<file path="src/rtl/fifo_drain_scheduler_pkg.sv">
// Shared types and default sizing for the FIFO drain scheduler.
package fifo_sched_pkg;

    typedef enum logic {
        IDLE,
        SERVE
    } sched_state_t;

    localparam int N_CH_DEF      = 4;
    localparam int MAX_BURST_DEF = 4;
    localparam int DATA_W_DEF    = 8;

endpackage

</file>
<file path="src/rtl/fifo_drain_scheduler_if.sv">
// Output stream of the drain scheduler: tagged word plus valid/ready handshake.
interface fifo_drain_scheduler_if
    import fifo_sched_pkg::*;
#(
    parameter int DATA_W = DATA_W_DEF,
    parameter int CH_W   = $clog2(N_CH_DEF)
);
    logic [DATA_W-1:0] out_data;
    logic [CH_W-1:0]   out_ch;
    logic              out_valid;
    logic              out_ready;

    modport master (
        output out_data,
        output out_ch,
        output out_valid,
        input  out_ready
    );

    modport slave (
        input  out_data,
        input  out_ch,
        input  out_valid,
        output out_ready
    );
endinterface

</file>
<file path="src/rtl/rr_arbiter.sv">
// Combinational rotating-priority picker: first set req bit strictly after 'last', wrapping.
module rr_arbiter #(
    parameter  int N  = 4,
    localparam int IW = (N > 1) ? $clog2(N) : 1
) (
    input  logic [N-1:0]  req,
    input  logic [IW-1:0] last,
    output logic [IW-1:0] gnt_idx,
    output logic          gnt_valid
);

    // Offset N wraps back onto 'last' itself, so a lone requester is re-granted.
    always_comb begin
        int cand;
        gnt_idx   = '0;
        gnt_valid = 1'b0;
        cand      = 0;
        for (int k = 1; k <= N; k++) begin
            cand = int'(last) + k;
            if (cand >= N) begin
                cand = cand - N;
            end
            if (!gnt_valid && req[cand[IW-1:0]]) begin
                gnt_idx   = cand[IW-1:0];
                gnt_valid = 1'b1;
            end
        end
    end

endmodule

</file>
<file path="src/rtl/fifo_drain_scheduler.sv">
// Drains N_CH FWFT FIFOs round-robin, MAX_BURST words per grant, into one registered tagged stream.
module fifo_drain_scheduler
    import fifo_sched_pkg::*;
#(
    parameter  int N_CH      = N_CH_DEF,
    parameter  int DATA_W    = DATA_W_DEF,
    parameter  int MAX_BURST = MAX_BURST_DEF,
    localparam int CH_W      = $clog2(N_CH)
) (
    input  logic                   clk,
    input  logic                   reset,
    input  logic [N_CH-1:0]        ch_empty,
    input  logic [N_CH*DATA_W-1:0] ch_dout,
    output logic [N_CH-1:0]        ch_rd_en,
    fifo_drain_scheduler_if.master out_if,
    output logic                   busy
);

    localparam int              BC_W     = $clog2(MAX_BURST + 1);
    localparam logic [CH_W-1:0] LAST_RST = CH_W'(N_CH - 1);
    localparam logic [BC_W-1:0] BC_LAST  = BC_W'(MAX_BURST - 1);

    sched_state_t      state;
    logic [CH_W-1:0]   grant;
    logic [CH_W-1:0]   last_grant;
    logic [BC_W-1:0]   burst_cnt;
    logic [DATA_W-1:0] out_data_q;
    logic [CH_W-1:0]   out_ch_q;
    logic              out_valid_q;

    logic [DATA_W-1:0] ch_word [N_CH];
    logic [CH_W-1:0]   arb_idx;
    logic              arb_valid;
    logic              can_load;
    logic              pop;

    for (genvar i = 0; i < N_CH; i++) begin : g_unpack
        assign ch_word[i] = ch_dout[i*DATA_W +: DATA_W];
    end

    rr_arbiter #(
        .N(N_CH)
    ) u_arb (
        .req       (~ch_empty),
        .last      (last_grant),
        .gnt_idx   (arb_idx),
        .gnt_valid (arb_valid)
    );

    assign can_load = !out_valid_q || out_if.out_ready;
    assign pop      = (state == SERVE) && can_load && !ch_empty[grant];

    always_comb begin
        ch_rd_en        = '0;
        ch_rd_en[grant] = pop;
    end

    // One block owns the FSM, burst counter and output register; a pop and an output load are the same event.
    always_ff @(posedge clk or posedge reset) begin
        if (reset) begin
            state       <= IDLE;
            grant       <= '0;
            last_grant  <= LAST_RST;
            burst_cnt   <= '0;
            out_data_q  <= '0;
            out_ch_q    <= '0;
            out_valid_q <= 1'b0;
        end else begin
            if (pop) begin
                out_data_q  <= ch_word[grant];
                out_ch_q    <= grant;
                out_valid_q <= 1'b1;
            end else if (out_valid_q && out_if.out_ready) begin
                out_valid_q <= 1'b0;
            end

            case (state)
                IDLE: begin
                    if (arb_valid) begin
                        grant     <= arb_idx;
                        burst_cnt <= '0;
                        state     <= SERVE;
                    end
                end
                SERVE: begin
                    if (can_load) begin
                        if (ch_empty[grant]) begin
                            state      <= IDLE;
                            last_grant <= grant;
                        end else begin
                            burst_cnt <= burst_cnt + 1'b1;
                            if (burst_cnt == BC_LAST) begin
                                state      <= IDLE;
                                last_grant <= grant;
                            end
                        end
                    end
                end
                default: state <= IDLE;
            endcase
        end
    end

    assign out_if.out_data  = out_data_q;
    assign out_if.out_ch    = out_ch_q;
    assign out_if.out_valid = out_valid_q;
    assign busy             = (state == SERVE);

    a_pop_safe: assert property (@(posedge clk) disable iff (reset)
        ((ch_rd_en & ch_empty) == '0) && $onehot0(ch_rd_en));

endmodule
</file>
<file path="src/flat_wrapper.sv">
// flat-port wrapper written by rule: the top's interface ports become plain ports
module fifo_drain_scheduler_flat import fifo_sched_pkg::*;
#(
    parameter  int N_CH      = N_CH_DEF,
    parameter  int DATA_W    = DATA_W_DEF,
    parameter  int MAX_BURST = MAX_BURST_DEF,
    localparam int CH_W      = $clog2(N_CH)
)
  (clk, reset, ch_empty, ch_dout, ch_rd_en, busy, out_if_out_data, out_if_out_ch, out_if_out_valid, out_if_out_ready);
  fifo_drain_scheduler_if #(.DATA_W(DATA_W)) out_if_i ();
  input  logic clk;
  input  logic reset;
  input  logic [N_CH-1:0] ch_empty;
  input  logic [N_CH*DATA_W-1:0] ch_dout;
  output logic [N_CH-1:0] ch_rd_en;
  output logic busy;
  output wire logic [$bits(out_if_i.out_data)-1:0] out_if_out_data;
  output wire logic [$bits(out_if_i.out_ch)-1:0] out_if_out_ch;
  output wire logic [$bits(out_if_i.out_valid)-1:0] out_if_out_valid;
  input wire logic [$bits(out_if_i.out_ready)-1:0] out_if_out_ready;
  assign out_if_out_data = out_if_i.out_data;
  assign out_if_out_ch = out_if_i.out_ch;
  assign out_if_out_valid = out_if_i.out_valid;
  assign out_if_i.out_ready = out_if_out_ready;
  fifo_drain_scheduler #(.N_CH(N_CH), .DATA_W(DATA_W), .MAX_BURST(MAX_BURST)) u_core (.clk(clk), .reset(reset), .ch_empty(ch_empty), .ch_dout(ch_dout), .ch_rd_en(ch_rd_en), .out_if(out_if_i), .busy(busy));
endmodule
</file>
<file path="config.mk">
export PLATFORM = ihp-sg13g2
export DESIGN_NAME = fifo_drain_scheduler_flat
export DESIGN_NICKNAME = d
export VERILOG_FILES = /design/src/rtl/fifo_drain_scheduler_pkg.sv /design/src/rtl/fifo_drain_scheduler_if.sv /design/src/rtl/rr_arbiter.sv /design/src/rtl/fifo_drain_scheduler.sv /design/src/flat_wrapper.sv
export SDC_FILE = /design/constraint.sdc
export NUM_CORES = 1
export LEC_CHECK = 0
export BUFFER_PORTS_ARGS = -buffer_cell sg13g2_buf_2
export CORE_MARGIN = 24
export CORE_UTILIZATION = 45
export DETAILED_ROUTE_END_ITERATION = 12
export PLACE_DENSITY_LB_ADDON = 0.15
export RECOVER_POWER = 25
export SYNTH_ARGS = -nofsm -noshare
export SYNTH_HDL_FRONTEND = slang
export SYNTH_HIERARCHICAL = 1
export SYNTH_SLANG_ARGS = --single-unit
</file>
<file path="constraint.sdc">
create_clock -name clk -period 1.2 [get_ports clk]
set_clock_uncertainty 0.1 [all_clocks]
set_input_delay 0.12 -clock clk [delete_from_list [all_inputs] [get_ports clk]]
set_output_delay 0.12 -clock clk [all_outputs]
set_load 0.02 [all_outputs]
</file>
* Word level (Yosys, flattened, before mapping) *
Cells that the tools add are included.
Widths: inputs -> output; s select.

storage, ports and cells
  register bits = 19
  bits of input ports = 39
  output and inout bits = 16
  logic and storage cells = 93

operators by class
  $add $sub $neg = 9
  magnitude comparators = 11
  equal/unequal tests = 4
  mux-type cells = 40
  bitwise gates (word level) = 4
  reductions and logical operators = 18

operators with widths
  kind                 number
  $mux 2               10
  $bmux 8 s2           1
  $mux 1               16
  $mux 8               2
  $lt 2x3->1 const B   5
  $ge 3x3->1 const B   4
  $bmux 1 s2           5
  $mux 3               3
  $sub 2x1->2 const B  4
  $logic_and 1x1->1    7
  $add 2x2->3 const B  2
  $pmux 3 s2           1
  $reduce_and 3->1     2
  $logic_not 1->1      5
  $add 2x3->4 const B  1
  $and 4x4->4          1
  $ge 4x3->1 const B   1
  $ne 2x2->1 const B   2
  $not 4->4            1
  $reduce_bool 2->1    2
  $add 2x1->3 const B  1
  $add 3x1->3 const B  1
  $eq 3x2->1 const B   1
  $not 2->3            1
  other kinds (7)      7

* Logic depth before layout (Yosys ltp) *
Gate-level depths: netlist of the first run.

  word-level depth = 17
  gate-level depth with buffers = 7
  mapped depth without buffers = 6

* Modules after synthesis *
Netlist of the first run, hierarchy kept.

modules (own cells, without submodules)
  module                times used  cells an instance  area each (µm²)  sequential area each (µm²)
  fifo_drain_scheduler  1           95                 2008.5           930.8
  rr_arbiter            1           15                 148.7            0.0

* Worst setup path before layout of the first run *
Ideal clock, no wire load.

  kind = register to output
  start = register u_core.grant[0]
  end = output ch_rd_en[1]
  data arrival time = 0.925 ns
  data required time = 0.980 ns
  setup slack = 0.055 ns
  stages on the path, launching flop included = 5
  path buffers = 2
  cell sequence = dfrbpq_1 buf_2 buf_1 inv_1 nor4_1

on the way
  word-level cells in the longest chain between the ends = 5
  elaborated cells on any way between the ends = 10
  those cells by class = order compare (2); mux (4); bitwise (1); reduce/logical (3)

ends and longest elaborated chain
  what                                                               RTL line                                                text
  start, declared                                                    fifo_drain_scheduler.sv:24                              logic [CH_W-1:0] grant;
  start signal, assigned                                             fifo_drain_scheduler.sv:80                              grant <= arb_idx;
  $lt 2x3->1 (not written as such), or another cell as far along     fifo_drain_scheduler.sv:55                              ch_rd_en[grant] = pop;
  $logic_and 1x1->1 (not written as such) or $mux 1 (tied branches)  fifo_drain_scheduler.sv:55, fifo_drain_scheduler.sv:51
  $mux 1 (not written as such) or $logic_not 1->1 (tied branches)    fifo_drain_scheduler.sv:55, fifo_drain_scheduler.sv:51
  $demux 1 s2 or $logic_and 1x1->1 (tied branches)                   fifo_drain_scheduler.sv:55, fifo_drain_scheduler.sv:51
  $and 4x4->4 (no line) (*)                                          -
  end, declared                                                      flat_wrapper.sv:15                                      output logic [N_CH-1:0] ch_rd_en;

Mark *: on every way between the ends. The rest lies on a longest branch, timed or not. The select of a mux whose other input is x is not followed.

* Worst setup path in the final report of the first run *
  start = register u_core.grant[1]
  end = register u_core.out_data_q[2] (netlist: u_core/out_if.out_data[2])

on the way
  word-level cells in the longest chain between the ends = 4
  elaborated cells on any way between the ends = 8
  those cells by class = mux (5); bitwise (1); reduce/logical (2)

ends and longest elaborated chain
  what                                                               RTL line                                                text
  $not 2->3 (not written as such) or $bmux 1 s2 (tied branches)      fifo_drain_scheduler.sv:70, fifo_drain_scheduler.sv:51
  $bmux 8 s2 or $mux 1 (tied branches)                               fifo_drain_scheduler.sv:70, fifo_drain_scheduler.sv:51
  $mux 8 (not written as such) or $logic_not 1->1 (tied branches)    fifo_drain_scheduler.sv:70, fifo_drain_scheduler.sv:51
  $mux 8 (not written as such) or $logic_and 1x1->1 (tied branches)  fifo_drain_scheduler.sv:70, fifo_drain_scheduler.sv:51
  end signal, assigned                                               fifo_drain_scheduler.sv:70                              out_data_q <= ch_word[grant];
  end, declared                                                      fifo_drain_scheduler.sv:27                              logic [DATA_W-1:0] out_data_q;

Several ways; a longest one is shown, not always the timed one. The select of a mux whose other input is x is not followed.
A chain may end at the register's enable or synchronous reset.

==> qor.yml, run 1 <==
global_route:
  grt-ovfl-total: 0
  antenna_found_initial: 0
  grt_max_degree: 9
  grt_pass1_vias: 1083
  grt_pass1_wl_um: 7750
  track_usage: 0.0525
cells_and_area:
  utilization: 0.628
  multi_input_area_um2: 1090
  diodes: 0
  syn_to_final_growth_pct: 29.4
  fillers: 247
  seq_area_um2: 934
  drive_gt1_frac: 0.411
  finalInstanceArea_um2: 2790
  nets: 220
  fin_cells: 180
pwr:
  peakVddDrop_uv: 11000
  p_leak_nw: 118
  p_per_area_nw_per_um2: 1140
  p_switching_mw: 0.924
  combPwrFrac: 0.487
  clockPowerShare: 0.068
  p_int_mw: 2.24
  finalPower_mw: 3.17
  switching_share: 0.292
  pwr-share-seq: 0.445
hold_path:
  holdPathEnd: "u_core/out_if.out_valid"
  hp-start: "out_if_out_ready"
  hold_path_class: "input port to flip-flop"
  whs_path_depth: 3
placed_design:
  dp_cells: 169
  io_buffers: 54
  dpl_cell_area_um2: 2620
  post-dp-hpwl_um: 4450
  gp_congestion: 0.556
clock_tree:
  cts_root_buffer: "buf_2"
  cts_buffers: 5
  clock_sinks: 19
  clockBufferDepth: 2
  ctsHtreeMaxLevel: 2
  clk_latency_ns: 0.19
  cts_tree: "done"
  path_clk_slew_ns: 0.06
sta:
  max_freq_ghz: 0.865
  holdWs_ns: 0.0626
  fin_crit_sh: 0.963
  slew_viol_final: 0
  finalHoldViolCount: 0
  drv_fanout: 0
  rsz0062_at_grt: "true"
  layout_min_cycle_time_ns: 1.16
  relSlewSlack: 0.912
  finalSetupViolCount: 0
  worst_pin_slew_ns: 0.220
die:
  rows: 17
  pin_count: 55
  start_util: 0.486
  die-area_um2: 13700
  die_x_um: 117
  well_tap_count: 0
  fp.dieH_um: 117
  fp.coreArea_um2: 4440
run:
  cap_violations: 0
logic_synthesis:
  ys.flop_type: "dfrbpq_1"
  synthesis.nets: 149
  yosysSeqAreaShare: 0.431
  post-synth-top-count-cell: "dfrbpq_1"
  syn_area_per_cell_um2: 19.6
  ys_types: 24
  yosysTopAreaCell: "dfrbpq_1"
  syn_inst: 110
  ys_warn_count: 5
  synth_commonest_cells: "dfrbpq_1 (19), mux2_1 (13), o21ai_1 (12)"
  synth_area_um2: 2160
  ys_ff_latch: 19
  synth_area_leaders: "dfrbpq_1 (43%), mux4_1 (16%), mux2_1 (11%)"
  synth_top_area_share: 0.431
drt:
  wl_per_cell_um: 28.9
  wirelength_um: 5200
  routed_via_density: 5.68
  drt-pass1-iter-count: 4
  drtAntennaViolNets: 0
  drtIter0Drc: 46
  route.detailed.drc: 0
  vias: 1022
status:
  status: "completed"
critical_path:
  timing.reg2reg.setup_slack_ns: 0.04
  end_kind: "flip-flop"
  r2r-end: "u_core/out_if.out_data[2]"
  crit-reg2reg-launch: "u_core/grant[1]"
  arrival_ns: 1.13
  startpoint_type: "flip-flop"
  required_ns: 1.17
  setup.worst_path.class: "flip-flop to flip-flop"
  path_max_fanout: 8
  rr_worst_depth: 5
==> power by group through the flow <==
stage | combinational (mW) | clock [mW] | sequential [mW]
after floorplan | 1.03 | 0 | 1.50
after global placement | 1.39 | 0 | 1.41
after detailed placement | 1.42 | 0 | 1.42
after CTS | 1.46 | 0.220 | 1.41
after global routing | 1.67 | 0.251 | 1.44
final | 1.54 | 0.216 | 1.41
==> layout by cell type (no fill, tap or decap), types with 2 or more instances in the layout <==
master,netlist,final
a21oi_1,3,3
nor4_2,0,2
buf_8,1,2
nand3_1,2,2
nand2_1,11,11
or2_1,3,3
dfrbpq_1,19,17
nand2b_1,3,2
o21ai_1,12,12
mux4_1,9,9
nor3_1,2,2
buf_1,2,8
mux2_1,13,13
nand3b_1,4,4
nor2b_1,4,4
inv_1,11,11
dfrbpq_2,0,2
buf_2,1,64
==> sequential cells by signal (all words and copies together) (netlist names) <==
name,count
u_core/out_if.out_ch,2
u_core/last_grant,2
u_core/busy,1
u_core/out_if.out_valid,1
u_core/grant,2
u_core/burst_cnt,3
u_core/out_if.out_data,8
==> layout make-up <==
type / count / area share
Inverter: 11 / 0.0221
Timing Repair Buffer: 70 / 0.235
Clock buffer: 5 / 0.0163
Multi-Input combinational cell: 74 / 0.390
Clock inverter: 1 / 0.00195
Sequential cell: 19 / 0.335
==> kinds of logic after synthesis <==
logic type / count (synthesis) / share of synthesized area
flip-flops: 19 / 0.431
AO/OA/AOI/OAI: 17 / 0.0748
multiplexers: 22 / 0.268
AND/OR/NAND/NOR: 35 / 0.148
buffers and inverters: 17 / 0.0774
==> critical path: stages (launching register included) <==
cell	delay, ns
dfrbpq_2	0.21
mux4_1	0.25
nand3b_1	0.15
buf_2	0.12
buf_8	0.08
mux2_1	0.12
==> worst max path at each step <==
| stage | depth (start not counted) | slack, ns | startpoint | end |
|---|---|---|---|---|
| after floorplan | 4 | 0.06 | u_core/grant[0] | ch_rd_en[1] |
| after CTS | 5 | 0.009 | u_core/out_if.out_valid | ch_rd_en[2] |
| after global placement | 4 | 0.05 | u_core/grant[1] | u_core/out_if.out_data[5] |
| after detailed placement | 4 | -0.01 | u_core/grant[1] | u_core/out_if.out_data[6] |
| after global routing | 5 | -0.02 | u_core/grant[1] | u_core/out_if.out_data[2] |
| final | 5 | 0.04 | u_core/grant[1] | u_core/out_if.out_data[2] |
==> through the flow <==
stage          setup slack, ns  TNS (ns)
6_report                0.0442         0
3_3_place_gp            0.0549         0
3_5_place_dp           -0.0111   -0.0204
2_1_floorplan           0.0551         0
5_1_grt                -0.0177   -0.0921
4_1_cts                0.00893         0
==> repair_timing <==
item | 4_1_cts | 5_1_grt
setup endpoints to repair | 13 | 16
pin swaps | 0 | 1
gates resized for setup | 9 | 10
hold buffers | 0 | 0
endpoints found under the hold margin | 0 | 0
setup buffers | 1 | 4
==> per-layer routing <==
layer,routed length (um),up-vias,track usage,part of all wire
Metal4,70,0,0,0.013
Metal1,-,557,-,-
Metal2,3010,448,0.140,0.58
Metal3,2120,17,0.0772,0.41
Metal5,0,-,0,0
Power figures use the tool's default switching activity.
==> inputs of run 2 (changes only) <==
--- a/config.mk
+++ b/config.mk
@@ -9,6 +9,7 @@
 export CORE_MARGIN = 24
 export CORE_UTILIZATION = 45
 export DETAILED_ROUTE_END_ITERATION = 12
+export MAX_ROUTING_LAYER = Metal4
 export PLACE_DENSITY_LB_ADDON = 0.15
 export RECOVER_POWER = 25
 export SYNTH_ARGS = -nofsm -noshare
==> qor.yml, run 2 (synthesized netlist as in run 1, its figures left out) <==
pwr:
  p_per_area_nw_per_um2: 1140  # about the same
  peakVddDrop_uv: 11000  # +0.30%
  finalPower_mw: 3.17  # about the same
  p_leak_nw: 118  # unchanged
run:
  cap_violations: 0  # unchanged
placed_design:
  io_buffers: 54  # unchanged
  gp_congestion: 0.696  # +25%
  dp_slack_ns: -0.0111  # unchanged
  dp_cells: 169  # unchanged
  post-dp-hpwl_um: 4450  # unchanged
clock_tree:
  clk_latency_ns: 0.19  # about the same
  cts_tree: "done"
  path_clk_slew_ns: 0.06  # about the same
  cts_hold_buffers: 0  # unchanged
  cts_root_buffer: "buf_2"
  clockBufferDepth: 2  # unchanged
  cts_buffers: 5  # unchanged
  clock_sinks: 19  # unchanged
  ctsHtreeMaxLevel: 2  # unchanged
cells_and_area:
  largest_reg_flops: 8  # unchanged
  diodes: 0  # unchanged
  syn_to_final_growth_pct: 29.4  # unchanged
  fin_cells: 180  # unchanged
  utilization: 0.628  # unchanged
  fillers: 247  # unchanged
  final_common_cell: "buf_2"
  drive_gt1_frac: 0.411  # unchanged
  final_cell_mix: "buf_2 (64), dfrbpq_1 (17), mux2_1 (13)"
  nets: 220  # unchanged
critical_path:
  crit_buf_inv: 2  # unchanged
  arrival_ns: 1.13  # about the same
  max_stage_delay_ns: 0.25  # about the same
  setup.worst_path.class: "flip-flop to flip-flop"
  path_max_fanout: 8  # unchanged
  end_kind: "flip-flop"
  required_ns: 1.17  # about the same
  path_delay_family: "multiplexers"
  startpoint_type: "flip-flop"
  cp_cell_sequence: "mux4_1 > nand3b_1 > buf_2 > buf_8 > mux2_1"
  critPathLaunch: "u_core/grant[1]"
  crit-reg2reg-launch: "u_core/grant[1]"
  slowest_stage: "mux4_1"
global_route:
  grt_max_degree: 9  # unchanged
  grt-ovfl-total: 0  # unchanged
  grt_pass1_vias: 1093  # +0.92%
  grt_pass1_wl_um: 7770  # +0.27%
  track_usage: 0.0732  # +0.0207
  antenna_found_initial: 0  # unchanged
sta:
  finalSetupViolCount: 0  # unchanged
  max_freq_ghz: 0.864  # -0.11%
  rsz0062_at_grt: "true"
  layout_min_cycle_time_ns: 1.16  # +0.00123 ns
  setup_slack_ns: 0.0430  # -0.00123 ns
  finalHoldViolCount: 0  # unchanged
  slew_viol_final: 0  # unchanged
  relSlewSlack: 0.912  # about the same
  holdWs_ns: 0.0623  # -0.000311 ns
  fin_crit_sh: 0.964  # +0.00102
  drv_fanout: 0  # unchanged
  worst_pin_slew_ns: 0.220  # -0.000189 ns
hold_path:
  hold_path_class: "input port to flip-flop"
  hp-start: "out_if_out_ready"
die:
  fp.coreArea_um2: 4440  # unchanged
  die-area_um2: 13700  # unchanged
  well_tap_count: 0  # unchanged
  die_x_um: 117  # unchanged
  pin_count: 55  # unchanged
  rows: 17  # unchanged
  start_util: 0.486  # unchanged
  fp.dieH_um: 117  # unchanged
drt:
  route.detailed.drc: 0  # unchanged
  wirelength_um: 5200  # about the same
  routed_via_density: 5.73  # +0.98%
  drtAntennaViolNets: 0  # unchanged
  wl_per_cell_um: 28.9  # about the same
  vias: 1032  # +0.98%
  drt-pass1-iter-count: 4  # unchanged
  drtIter0Drc: 61  # +33%
status:
  status: "completed"
-- run 2: worst paths after layout --
check / end / slack, ns / depth (start not counted)
worst max register to register: u_core/out_if.out_data[2] / 0.04 / 5
worst min register to register: u_core/out_if.out_ch[0] / 0.20 / 2
worst min-delay path: u_core/out_if.out_valid / 0.06 / 3
worst max-delay path: u_core/out_if.out_data[2] / 0.04 / 5
min in group asynchronous: u_core/out_if.out_data[0] / 0.13 / 2
max in group asynchronous: u_core/out_if.out_data[2] / 0.58 / 3
-- run 2: layout make-up --
| cell class | instances | area, um^2 | area share |
|---|---|---|---|
| Multi-Input combinational cell | 74 | 1090 | 0.390 |
| Clock buffer | 5 | 45.4 | 0.0163 |
| Sequential cell | 19 | 934 | 0.335 |
| Inverter | 11 | 61.7 | 0.0221 |
| Timing Repair Buffer | 70 | 655 | 0.235 |
| Clock inverter | 1 | 5.44 | 0.00195 |
-- run 2: worst register-to-register path: cells and delay by family, from the launching register on --
kind	cells	stage delay, ns
muxes	2	0.38
DFF	1	0.21
buffers and inverters	2	0.20
and+or+nand+nor	1	0.15
-- run 2: repair_timing --
action,CTS,global route
endpoints found under the setup margin,13,16
gates resized for setup,9,10
pin swaps,0,1
setup buffers,1,4
-- run 2: per-layer routing --
metal / GRT usage / routed length, um / vias to the layer above
Metal4: 0 / 76 / 0
Metal2: 0.141 / 3000 / 459
Metal3: 0.0772 / 2120 / 15
Metal5: - / 0 / -
Metal1: - / - / 558
-- run 2: report_power, final --
part	switching, mW	internal, mW
logic	0.671	0.870
clock network	0.133	0.0853
registers	0.121	1.29
-- run 2: through the flow --
stage / setup TNS, ns / cell area, um^2
2_1_floorplan: 0 / 2160
3_3_place_gp: 0 / 2620
3_5_place_dp: -0.0204 / 2620
4_1_cts: 0 / 2710
5_1_grt: -0.0983 / 2790
6_report: 0 / 2790
==> inputs of run 3 (changes only) <==
--- a/config.mk
+++ b/config.mk
@@ -7,12 +7,11 @@
 export LEC_CHECK = 0
 export BUFFER_PORTS_ARGS = -buffer_cell sg13g2_buf_2
 export CORE_MARGIN = 24
-export CORE_UTILIZATION = 45
+export CORE_UTILIZATION = 44
 export DETAILED_ROUTE_END_ITERATION = 12
 export MAX_ROUTING_LAYER = Metal4
 export PLACE_DENSITY_LB_ADDON = 0.15
 export RECOVER_POWER = 25
 export SYNTH_ARGS = -nofsm -noshare
 export SYNTH_HDL_FRONTEND = slang
-export SYNTH_HIERARCHICAL = 1
 export SYNTH_SLANG_ARGS = --single-unit
==> qor.yml, run 3 <==
logic_synthesis:
  synth_comb_area_leader: "multiplexers"
  ys_warn_count: 1  # -4
  synth_compound_area_frac: 0.0688  # -0.00604
  yosysTopAreaCell: "dfrbpq_1"
  synth_commonest_cells: "dfrbpq_1 (19), mux2_1 (12), mux4_1 (9)"
  ys.flop_type: "dfrbpq_1"
  synth_top_area_share: 0.447  # +0.0154
  syn_area_per_cell_um2: 21.0  # +7.3%
  synthSimpleGateAreaFrac: 0.152  # +0.00354
  post-synth-top-count-cell: "dfrbpq_1"
  syn_inst: 99  # -10%
  synth-xor-area-share: 0  # unchanged
  yosysSeqAreaShare: 0.447  # +0.0154
  synthesis.nets: 138  # -7.4%
  ys_ff_latch: 19  # unchanged
  synth_area_um2: 2080  # -3.4%
  synth_area_leaders: "dfrbpq_1 (45%), mux4_1 (16%), mux2_1 (10%)"
  ys_types: 25  # +4.2%
  muxShareOfSynthArea: 0.269  # +0.000871
placed_design:
  io_buffers: 54  # unchanged
  dp_cells: 161  # -4.7%
  post-dp-hpwl_um: 4150  # -6.8%
  gp_congestion: 0.725  # +4.2%
sta:
  finalSetupViolCount: 0  # unchanged
  max_freq_ghz: 0.862  # -0.31%
  finalHoldViolCount: 0  # unchanged
  worst_pin_slew_ns: 0.239  # +0.0192 ns
  fin_setup_tns_ns: 0  # unchanged
  slew_viol_final: 0  # unchanged
  fin_crit_sh: 0.967  # +0.00302
  relSlewSlack: 0.905  # -0.00767
  layout_min_cycle_time_ns: 1.16  # +0.00362 ns
  drv_fanout: 0  # unchanged
  rsz0062_at_grt: "true"
run:
  cap_violations: 0  # unchanged
critical_path:
  required_ns: 0.98  # -0.19 ns
  cp_cell_sequence: "buf_8 > mux2_1 > nor3_2 > and2_1 > buf_8"
  arrival_ns: 0.94  # -0.19 ns
  slowest_stage: "dfrbpq_2"
  startpoint_type: "flip-flop"
  path_max_fanout: 3  # -5
  timing.critical_path.mode_cell: "buf_8"
  setup.worst_path.class: "flip-flop to primary output"
  end_kind: "primary output"
  max_stage_delay_ns: 0.22  # -0.03 ns
clock_tree:
  cts_root_buffer: "buf_2"
  clock_sinks: 19  # unchanged
  clockBufferDepth: 2  # unchanged
  ctsHtreeMaxLevel: 2  # unchanged
  cts_tree: "done"
  path_clk_slew_ns: 0.05  # about the same
  cts_buffers: 5  # unchanged
  clk_latency_ns: 0.19  # about the same
pwr:
  finalPower_mw: 3.21  # +1.3%
  p_int_mw: 2.30  # +2.3%
  combPwrFrac: 0.481  # -0.005
  peakVddDrop_uv: 10700  # -3.4%
  clockPowerShare: 0.067  # -0.002
  p_per_area_nw_per_um2: 1170  # +3.3%
  switching_share: 0.285  # -0.00672
  pwr-share-seq: 0.452  # +0.007
  p_leak_nw: 123  # +4.0%
  p_switching_mw: 0.916  # -1.0%
die:
  pin_count: 55  # unchanged
  start_util: 0.472  # -0.0135
  die-area_um2: 13600  # -0.74%
  rows: 17  # unchanged
  fp.dieH_um: 117  # -0.37%
  well_tap_count: 0  # unchanged
  fp.coreArea_um2: 4410  # -0.69%
  die_x_um: 117  # -0.37%
cells_and_area:
  utilization: 0.620  # -0.00795
  nets: 212  # -3.6%
  drive_gt1_frac: 0.413  # +0.00168
  fin_cells: 172  # -4.4%
  diodes: 0  # unchanged
  largest_reg_flops: 8  # unchanged
  final_common_cell: "buf_2"
  syn_to_final_growth_pct: 31.4
  fillers: 231  # -6.5%
  final_cell_mix: "buf_2 (62), dfrbpq_1 (17), mux2_1 (12), buf_1 (12), mux4_1 (9)"
drt:
  wirelength_um: 4880  # -6.2%
  drt-pass1-iter-count: 4  # unchanged
  wl_per_cell_um: 28.4  # -1.8%
  vias: 997  # -3.4%
  drtIter0Drc: 62  # +1.6%
  wl_metal3_um: 2150  # +1.5%
  routed_via_density: 5.80  # +1.1%
  dr_wl_metal4_um: 107  # +41%
  drtAntennaViolNets: 0  # unchanged
  route.detailed.drc: 0  # unchanged
  wirelength_metal2_um: 2620  # -13%
global_route:
  grt-ovfl-total: 0  # unchanged
  grt_pass1_wl_um: 7320  # -5.7%
  track_usage: 0.0685  # -0.00469
  antenna_found_initial: 0  # unchanged
  grt_max_degree: 9  # unchanged
  grt_pass1_vias: 1009  # -7.7%
hold_path:
  hold_path_class: "input port to flip-flop"
status:
  status: "completed"
-- run 3: changes by cell type after synthesis, sizes merged, moves of 2 or more --
| cell | delta |
|---|---|
| and2 | +3 |
| nand2 | -5 |
| a21o | +4 |
| o21ai | -6 |
| or2 | -2 |
| inv | -5 |
-- run 3: worst paths after layout --
kind | startpoint | end | slack [ns] | cells past startpoint
setup / recovery | u_core.grant[0] | ch_rd_en[3] | 0.04 | 5
hold / removal | out_if_out_ready | u_core.out_if.out_valid | 0.06 | 3
setup reg to reg | u_core.grant[0] | u_core.burst_cnt[2] | 0.07 | 5
hold reg to reg | u_core.out_if.out_ch[0] | u_core.out_if.out_ch[0] | 0.19 | 2
max in group asynchronous | reset | u_core.out_if.out_ch[0] | 0.54 | 3
min in group asynchronous | reset | u_core.grant[0] | 0.15 | 2
-- run 3: per-stage QoR --
stage	hold slack, ns	instance area [um^2]	worst slack, ns
3_3_place_gp	0.172	2580	0.0850
6_report	0.0637	2740	0.0394
2_1_floorplan	0.130	2080	0.0857
4_1_cts	0.0497	2710	0.00491
5_1_grt	0.0547	2740	-0.0353
3_5_place_dp	0.181	2580	0.0551
-- run 3: cell type report --
class,instances,area (um^2),area share
timing repair buffer,72,675,0.247
inverter,6,34.5,0.0126
multi-input combinational,69,1040,0.381
clock buffer,5,45.4,0.0166
clock inverter,1,5.44,0.00199
sequential,19,934,0.342
-- run 3: cells by family after synthesis --
group | count (synthesis)
compound gates | 14
buf+inv | 11
flops | 19
mux | 21
simple gates | 34
-- run 3: metal layers --
metal,share of wire,global-route usage,up-vias
Metal5,0,-,-
Metal2,0.54,0.126,440
Metal1,-,-,531
Metal4,0.022,0,0
Metal3,0.44,0.0767,26
-- run 3: power groups by stage --
| stage | Combinational, mW | Sequential [mW] | Clock (mW) |
|---|---|---|---|
| after floorplan | 1.04 | 1.54 | 0 |
| after global placement | 1.42 | 1.45 | 0 |
| after detailed placement | 1.45 | 1.45 | 0 |
| after CTS | 1.53 | 1.45 | 0.221 |
| after global routing | 1.68 | 1.48 | 0.246 |
| final | 1.55 | 1.45 | 0.215 |
-- run 3: worst max-delay path: cells and delay by family (launching register included) --
kind	cells	cell delay, ns
simple gates	2	0.22
buf+inv	2	0.16
mux	1	0.16
flops	1	0.22
-- run 3: what timing repair did --
item,in CTS,in global routing
hold buffers,0,0
pin swaps,3,2
endpoints found under the setup margin,3,11
resized for setup,6,7
cloned,0,0
setup buffers,4,1
